[config.mk]
export PLATFORM = ihp-sg13g2
export DESIGN_NAME = vec_alu_arbiter
export DESIGN_NICKNAME = d
export VERILOG_FILES = /design/src/rtl/vec_alu_pkg.sv /design/src/rtl/vec_alu_i8v4.sv /design/src/rtl/vec_alu_arbiter.sv
export SDC_FILE = /design/constraint.sdc
export NUM_CORES = 1
export LEC_CHECK = 0
export ABC_AREA = 1
export BUFFER_PORTS_ARGS = -buffer_cell sg13g2_buf_2
export CORE_MARGIN = 35
export CORE_UTILIZATION = 35
export DETAILED_ROUTE_END_ITERATION = 7
export PLACE_DENSITY = 0.62
export SLEW_MARGIN = 20
export SYNTH_ARGS = -nofsm -noshare
export SYNTH_HDL_FRONTEND = slang
export SYNTH_SLANG_ARGS = --single-unit
[constraint.sdc]
create_clock -name clock -period 1.55 [get_ports clock]
set_input_delay 0.31 -clock clock [delete_from_list [all_inputs] [get_ports clock]]
set_output_delay 0.31 -clock clock [all_outputs]
set_load 0.01 [all_outputs]
[src/rtl/vec_alu_pkg.sv]
// Shared types and lane arithmetic for the vec_alu_arbiter slice.
// Define VEC_ALU_ARBITER_SAT_EN to saturate lane results instead of wrapping.
package vec_alu_pkg;

  localparam int LANE_W = 8;
  localparam int LANES  = 4;
  localparam int VEC_W  = LANE_W * LANES;

  localparam logic OP_ADD = 1'b0;
  localparam logic OP_SUB = 1'b1;

  typedef enum logic [1:0] {
    IDLE = 2'd0,
    BUSY = 2'd1,
    RESP = 2'd2
  } state_e;

  // One signed 8-bit lane; the 9-bit intermediate exposes overflow for clamping.
  function automatic logic [LANE_W-1:0] lane_calc(input logic op,
                                                  input logic [LANE_W-1:0] a,
                                                  input logic [LANE_W-1:0] b);
    logic signed [LANE_W:0] sum_s;
    if (op == OP_SUB) begin
      sum_s = {a[LANE_W-1], a} - {b[LANE_W-1], b};
    end else begin
      sum_s = {a[LANE_W-1], a} + {b[LANE_W-1], b};
    end
`ifdef VEC_ALU_ARBITER_SAT_EN
    if (sum_s > 9'sd127) begin
      return 8'h7f;
    end else if (sum_s < -9'sd128) begin
      return 8'h80;
    end else begin
      return sum_s[LANE_W-1:0];
    end
`else
    return sum_s[LANE_W-1:0];
`endif
  endfunction

  function automatic logic [VEC_W-1:0] vec_calc(input logic op,
                                               input logic [VEC_W-1:0] a,
                                               input logic [VEC_W-1:0] b);
    logic [VEC_W-1:0] y_s;
    y_s = {VEC_W{1'b0}};
    for (int k = 0; k < LANES; k++) begin
      y_s[k*LANE_W +: LANE_W] = lane_calc(op, a[k*LANE_W +: LANE_W], b[k*LANE_W +: LANE_W]);
    end
    return y_s;
  endfunction

endpackage

[src/rtl/vec_alu_i8v4.sv]
// LAT-stage 4-lane i8 add/sub datapath: stage 1 latches the operands on load,
// later stages carry the result so it appears LAT cycles after the load cycle.
module vec_alu_i8v4
  import vec_alu_pkg::*;
#(
  parameter int LAT = 2
) (
  input  logic             clock,
  input  logic             reset,
  input  logic             load,
  input  logic             op,
  input  logic [VEC_W-1:0] a,
  input  logic [VEC_W-1:0] b,
  output logic [VEC_W-1:0] y
);

  logic             op_r;
  logic [VEC_W-1:0] a_r;
  logic [VEC_W-1:0] b_r;
  logic [VEC_W-1:0] res_s;

  // Operand capture stage, loaded only on the accept cycle
  always_ff @(posedge clock) begin
    if (reset) begin
      op_r <= 1'b0;
      a_r  <= {VEC_W{1'b0}};
      b_r  <= {VEC_W{1'b0}};
    end else if (load) begin
      op_r <= op;
      a_r  <= a;
      b_r  <= b;
    end else begin
      op_r <= op_r;
      a_r  <= a_r;
      b_r  <= b_r;
    end
  end

  assign res_s = vec_calc(op_r, a_r, b_r);

  generate
    if (LAT == 1) begin : g_lat1
      assign y = res_s;
    end else begin : g_pipe
      logic [VEC_W-1:0] pipe_r [LAT-1];

      // Result delay line for the remaining LAT-1 stages
      always_ff @(posedge clock) begin
        if (reset) begin
          for (int i = 0; i < LAT - 1; i++) begin
            pipe_r[i] <= {VEC_W{1'b0}};
          end
        end else begin
          pipe_r[0] <= res_s;
          for (int i = 1; i < LAT - 1; i++) begin
            pipe_r[i] <= pipe_r[i-1];
          end
        end
      end

      assign y = pipe_r[LAT-2];
    end
  endgenerate

endmodule

[src/rtl/vec_alu_arbiter.sv]
// Round-robin arbiter sharing one vec_alu_i8v4 between two requesters.
// Build option: VEC_ALU_ARBITER_SAT_EN selects saturating lane arithmetic.
module vec_alu_arbiter
  import vec_alu_pkg::*;
#(
  parameter int LAT = 2
) (
  input  logic             clock,
  input  logic             reset,
  input  logic             req0_valid,
  output logic             req0_ready,
  input  logic             req0_op,
  input  logic [VEC_W-1:0] req0_a,
  input  logic [VEC_W-1:0] req0_b,
  input  logic             req1_valid,
  output logic             req1_ready,
  input  logic             req1_op,
  input  logic [VEC_W-1:0] req1_a,
  input  logic [VEC_W-1:0] req1_b,
  output logic             rsp0_valid,
  input  logic             rsp0_ready,
  output logic             rsp1_valid,
  input  logic             rsp1_ready,
  output logic [VEC_W-1:0] rsp_y
);

  localparam logic [3:0] CNT_LAST = 4'(LAT - 1);

  state_e           state_r;
  state_e           state_next_s;
  logic             gid_r;
  logic             prio_r;
  logic [3:0]       cnt_r;
  logic             rsp0_valid_r;
  logic             rsp1_valid_r;
  logic [VEC_W-1:0] rsp_y_r;
  logic             gnt_valid_s;
  logic             gnt_id_s;
  logic             rsp_take_s;
  logic             sel_op_s;
  logic [VEC_W-1:0] sel_a_s;
  logic [VEC_W-1:0] sel_b_s;
  logic [VEC_W-1:0] alu_y_s;

  // Grant decode: a lone requester wins, a tie goes to the priority pointer
  always_comb begin
    gnt_valid_s = 1'b0;
    gnt_id_s    = 1'b0;
    if (!reset && (state_r == IDLE) && (req0_valid || req1_valid)) begin
      gnt_valid_s = 1'b1;
      if (req0_valid && req1_valid) begin
        gnt_id_s = prio_r;
      end else begin
        gnt_id_s = req1_valid;
      end
    end else begin
      gnt_valid_s = 1'b0;
      gnt_id_s    = 1'b0;
    end
  end

  assign req0_ready = gnt_valid_s && !gnt_id_s;
  assign req1_ready = gnt_valid_s && gnt_id_s;

  // Operand mux feeding the shared datapath and response consume select
  always_comb begin
    sel_op_s   = req0_op;
    sel_a_s    = req0_a;
    sel_b_s    = req0_b;
    rsp_take_s = 1'b0;
    if (gnt_id_s) begin
      sel_op_s = req1_op;
      sel_a_s  = req1_a;
      sel_b_s  = req1_b;
    end else begin
      sel_op_s = req0_op;
      sel_a_s  = req0_a;
      sel_b_s  = req0_b;
    end
    if (gid_r) begin
      rsp_take_s = rsp1_ready;
    end else begin
      rsp_take_s = rsp0_ready;
    end
  end

  vec_alu_i8v4 #(.LAT(LAT)) u_alu (
    .clock (clock),
    .reset (reset),
    .load  (gnt_valid_s),
    .op    (sel_op_s),
    .a     (sel_a_s),
    .b     (sel_b_s),
    .y     (alu_y_s)
  );

  // Next-state logic
  always_comb begin
    state_next_s = state_r;
    case (state_r)
      IDLE: begin
        if (gnt_valid_s) state_next_s = BUSY;
        else             state_next_s = IDLE;
      end
      BUSY: begin
        if (cnt_r == CNT_LAST) state_next_s = RESP;
        else                   state_next_s = BUSY;
      end
      RESP: begin
        if (rsp_take_s) state_next_s = IDLE;
        else            state_next_s = RESP;
      end
      default: state_next_s = IDLE;
    endcase
  end

  // State, grant bookkeeping, latency counter and result hold register
  always_ff @(posedge clock) begin
    if (reset) begin
      state_r      <= IDLE;
      gid_r        <= 1'b0;
      prio_r       <= 1'b0;
      cnt_r        <= 4'd0;
      rsp0_valid_r <= 1'b0;
      rsp1_valid_r <= 1'b0;
      rsp_y_r      <= {VEC_W{1'b0}};
    end else begin
      state_r <= state_next_s;
      case (state_r)
        IDLE: begin
          if (gnt_valid_s) begin
            gid_r  <= gnt_id_s;
            prio_r <= ~gnt_id_s;
            cnt_r  <= 4'd0;
          end
        end
        BUSY: begin
          if (cnt_r == CNT_LAST) begin
            rsp_y_r      <= alu_y_s;
            rsp0_valid_r <= ~gid_r;
            rsp1_valid_r <= gid_r;
            cnt_r        <= 4'd0;
          end else begin
            cnt_r <= cnt_r + 4'd1;
          end
        end
        RESP: begin
          if (rsp_take_s) begin
            rsp0_valid_r <= 1'b0;
            rsp1_valid_r <= 1'b0;
            rsp_y_r      <= {VEC_W{1'b0}};
          end
        end
        default: begin
          rsp0_valid_r <= 1'b0;
          rsp1_valid_r <= 1'b0;
        end
      endcase
    end
  end

  assign rsp0_valid = rsp0_valid_r;
  assign rsp1_valid = rsp1_valid_r;
  assign rsp_y      = rsp_y_r;

endmodule

After elaboration in Yosys (flattened, before gate mapping)
Memories as Yosys holds them, arrays and structs flattened.
Cells that the tools add are included.
W data, S select, Z words.

word-level totals
  register bits = 107
  bits in writable memories = 32
  input port bits = 136
  logic and storage cells = 76
  memories = 1

operators by class
  $add $sub $neg = 9
  eq/ne operators = 6
  muxes and demuxes = 31
  bitwise operators = 3
  reduce and logical (&&, ||, !) cells = 16

memories
  memory               depth  bits a word  rd ports  clocked after Yosys merged registers in  write ports  RTL line            text
  u_alu.g_pipe.pipe_r  1      32           1         0                                        1            vec_alu_i8v4.sv:45  logic [VEC_W-1:0] pipe_r [LAT-1];

operators with widths
  kind                   count
  $mux W32               5
  $pmux W32 S2           1
  $add A8 B8 Y8          4
  $mux W8                4
  $reduce_or A32 Y1      1
  $sub A8 B8 Y8          4
  $mux W1                13
  $mux W4                2
  $pmux W4 S2            1
  $ne A2 B2 Y1 const B   3
  $pmux W1 S3            2
  $pmux W2 S3            1
  $reduce_and A3 Y1      2
  $logic_and A1 B1 Y1    5
  $add A4 B1 Y4 const B  1
  $eq A4 B1 Y1 const B   1
  $mux W2                2
  $reduce_and A2 Y1      2
  $reduce_bool A2 Y1     2
  $not A1 Y1             3
  $eq A2 B1 Y1 const B   1
  $eq A2 B2 Y1 const B   1
  $logic_not A1 Y1       2
  $logic_not A2 Y1       1
  $logic_or A1 B1 Y1     1

Longest topological paths before layout
  depth after elaboration = 6
  mapped depth = 19
  mapped depth without buffers = 18

Cells and area by module
Synthesis repeated with hierarchy kept, for this count alone.

second synthesis, totals
  cell total of the unflattened synthesis = 1011
  area total of the unflattened synthesis = 14428.1 sq um

modules (own cells, without submodules)
  module           instances  cells each  area an instance (sq um)
  vec_alu_i8v4     1          577         9133.7
  vec_alu_arbiter  1          434         5294.4

Least setup slack after synthesis
OpenSTA, ideal clock, no wires.

  path type = register to register
  start point = reg u_alu.op_r
  end point = mem u_alu.g_pipe.pipe_r[0][15] (netlist name)
  setup time = 0.118 ns
  arrival = 1.195 ns
  data required time = 1.432 ns
  slack = 0.237 ns
  stages on the path, launching flop included = 18
  path buffers = 1
  cell sequence = dfrbpq_1 > buf_8 > inv_8 > nor2b_2 > xnor2_1 > xnor2_1 > nand2_2 > nand2_2 > nand2_2 > nand2_2 > nand2_2 > nand2_2 > nand2_2 > nand2_2 > nand2_2 > nand2_1 > nand2b_2 > nor2b_2

between the ends
  longest elaborated chain between the ends = 2

RTL lines
  element                    RTL line            text
  from (decl)                vec_alu_i8v4.sv:17  logic op_r;
  from (signal assigned)     vec_alu_i8v4.sv:29  op_r <= op;
  from (signal assigned)     vec_alu_i8v4.sv:33  op_r <= op_r;
  $mux W8                    vec_alu_pkg.sv:23   if (op == OP_SUB) begin
  $mux W32 (no source line)  -
  to (decl)                  vec_alu_i8v4.sv:45

No other way between the ends.

Final worst setup path
  start point = reg state_r[0]
  end point = out req1_ready

between the ends
  longest elaborated chain between the ends = 5
  elaborated cells between the ends (all ways) = 6
  classes of those cells = 2 x mux; 4 x reduce/logical

RTL lines
  element                                RTL line                text
  from (decl)                            vec_alu_arbiter.sv:29   state_e state_r;
  from (signal assigned)                 vec_alu_arbiter.sv:128  state_r <= state_next_s;
  $logic_not A2 Y1 (*)                   vec_alu_arbiter.sv:49   if (!reset && (state_r == IDLE) && (req0_valid || req1_valid)) begin
  $logic_and A1 B1 Y1 (*) (2 in series)  vec_alu_arbiter.sv:49
  $mux W1                                vec_alu_arbiter.sv:49
  $logic_and A1 B1 Y1 (*)                vec_alu_arbiter.sv:63   assign req1_ready = gnt_valid_s && gnt_id_s;
  to (decl)                              vec_alu_arbiter.sv:16   output logic req1_ready,

Every way passes the cells marked *; elsewhere a longest branch is shown, timed or not.

==> results_dict.tcl <==
set metrics [dict create \
    leakage_uw 1.25 \
    multiInputGateArea_um2 5470 \
    drive_above_1_share_pct 25.8 \
    clockBufferDepth 3 \
    fin_crit_sh_pct 102 \
    synth_seq_cells 139 \
    rsz0062_at_grt "yes" \
    outcome "complete, but fails checks" \
    grt_max_degree 17 \
    dpl.hpwl_um 28300 \
    ant_nets 0 \
    io_pins 172 \
    slew_viol_final 0 \
    fin_crit_ns 1.58 \
    clk_pin_slew_ns 0.03 \
    drv_fanout 1 \
    root_buffer "buf_8" \
    synth_cells 808 \
    cp_max_fo 5 \
    die_x_um 262 \
    worstSetupPathType "flop to output pin" \
    layout.cells.most_common "buf_2" \
    maxCapViolCount 0 \
    required_ns 1.24 \
    setup_ws_ns -0.0342 \
    wl_per_cell_um 27.6 \
    routed_wl_um 34600 \
    drtPass1Iterations 4 \
    ys_warn_count 1 \
    ir_drop_mv 10.6 \
    maxSlewHeadroom_pct 87.8 \
    grt_pass1_wl_um 50000 \
    place_congestion 0.548 \
    nNetsFinal 1382 \
    use_metal3_pct 11.3 \
    fillers 2182 \
    grtUsagemetal4_pct 0.271 \
    grt_usage_pct 6.58 \
    setup_violations 2 \
    violations "max-fanout violations, negative setup slack" \
    insertion_delay_ns 0.37 \
    cp-end-kind "output pin" \
    die_y_um 262 \
    power.density_nw_per_um2 646 \
    vias 6555 \
    hold_viol_final 0 \
    drc 0 \
    final_util_pct 49.3 \
    cp-start-kind "flop" \
    syn_area_um2 12900 \
    finalPower_uw 11500 \
    place_area_um2 15800 \
    portBuffers 171 \
    grtUsagemetal2_pct 15.2 \
    tightest_slew_ns 0.306 \
    final_cell_mix "buf_2 (186), tiehi (139), dfrbpq_1 (132), buf_1 (96), nor2_1 (85)" \
    initial_core_util_pct 35.7 \
    ys_seq_area_share_pct 52.6 \
    finalClockSkew_ns 0.00654 \
    first_iter_violations 270 \
    htree_num_levels 5 \
    antenna_found_initial 0 \
    fin_area_um2 17900 \
    syn_avg_cell_area_um2 16.0 \
    seq_area_um2 6820 \
    core-area_um2 36300 \
    numCtsBuffers 49 \
    cts_tree "done" \
    tapCellCount 0 \
    vias_per_cell 5.22 \
    ys_types 30 \
    fin_tns_setup_ns -0.0357 \
    place_ws_ns -0.0578 \
    grt-ovfl-total 0 \
    maxClockFrequency_mhz 631 \
    busiest_layer "Metal2" \
    fp-row-count 50 \
    die_area_um2 68800 \
    crit_arrival_ns 1.27 \
    min_path_type "input port to flop" \
    diodes 0 \
    synthToLayoutAreaGrowth_pct 38.1 \
    grt_pass1_vias 6900 \
    numClockSinks 139 \
]
cell usage after synthesis, drive strengths merged:
cell type	n	area [µm²]
a22oi	52	564
nor2	92	682
nor3	2	18.1
and2	4	36.3
dfrbpq	139	6810
nand2	123	1020
and3	1	12.7
nor2b	39	383
a21o	1	12.7
a221oi	24	348
xnor2	36	523
nand2b	16	167
buf	46	376
xor2	12	174
nor4	1	10.9
inv	59	336
tiehi	1	7.26
nand3	20	181
mux2	1	18.1
a21oi	61	553
o21ai	78	708
layer usage:
metal	vias up	wire length (µm)
Metal4	0	725
Metal2	2885	17800
Metal3	87	16100
Metal1	3583	-
Metal5	-	0
power breakdown:
group / internal [µW] / switching (µW)
combinational: 785 / 900
clock: 3080 / 1300
sequential: 5370 / 116
sequential cells by signal, summed over array words and instances (netlist names):
signal and cells:
u_alu.g_pipe.pipe_r 32, cnt_r 4, rsp1_valid 1, rsp_y 32
state_r 2, u_alu.op_r 1, prio_r 1, u_alu.a_r 32
u_alu.b_r 32, gid_r 1, rsp0_valid 1
through the flow:
stage / hold WS [ns] / std cells
6_report: 0.119 / 1255
5_1_grt: 0.0912 / 1255
4_1_cts: 0.0918 / 1234
3_5_place_dp: 0.279 / 1156
3_3_place_gp: 0.279 / 1156
2_1_floorplan: 0.273 / 946
cells by family after synthesis:
group | share of synthesized area, %
other cells | 0.0561
compound gates | 16.9
mux | 0.140
flops | 52.6
simple gates | 19.4
xor+xnor | 5.38
buf+inv | 5.49
critical path, stage by stage (launching register included):
cell and delay [ns]:
dfrbpq_2 0.19, nor2_2 0.07, o21ai_1 0.13, nor2_2 0.17
nand2_2 0.07, buf_1 0.09, inv_2 0.04, buf_8 0.07
buf_8 0.07
cell type report:
| cell class | count | share of cell area [%] |
|---|---|---|
| Clock buffer | 49 | 8.41 |
| Clock inverter | 11 | 0.335 |
| Inverter | 59 | 1.90 |
| Multi-Input combinational cell | 563 | 30.6 |
| Sequential cell | 139 | 38.2 |
| Tie cell | 139 | 5.64 |
| Timing Repair Buffer | 295 | 14.9 |
repair_timing:
item,CTS,global route
endpoints found under the setup margin,3,63
pin swaps,2,30
setup buffers,18,27
resized for setup,12,32
hold buffers,0,0
final timing paths:
| kind | slack, ns | startpoint | cells past startpoint | to |
|---|---|---|---|---|
| worst max-delay path | -0.03 | state_r[0] | 8 | req1_ready |
| worst min register to register | 0.29 | u_alu.g_pipe.pipe_r[0][9] | 2 | rsp_y[9] |
| worst min-delay path | 0.12 | req0_a[9] | 3 | u_alu.a_r[9] |
| worst max register to register | 0.07 | state_r[0] | 11 | u_alu.b_r[1] |
No activity file was read; power rests on OpenSTA's default activity.
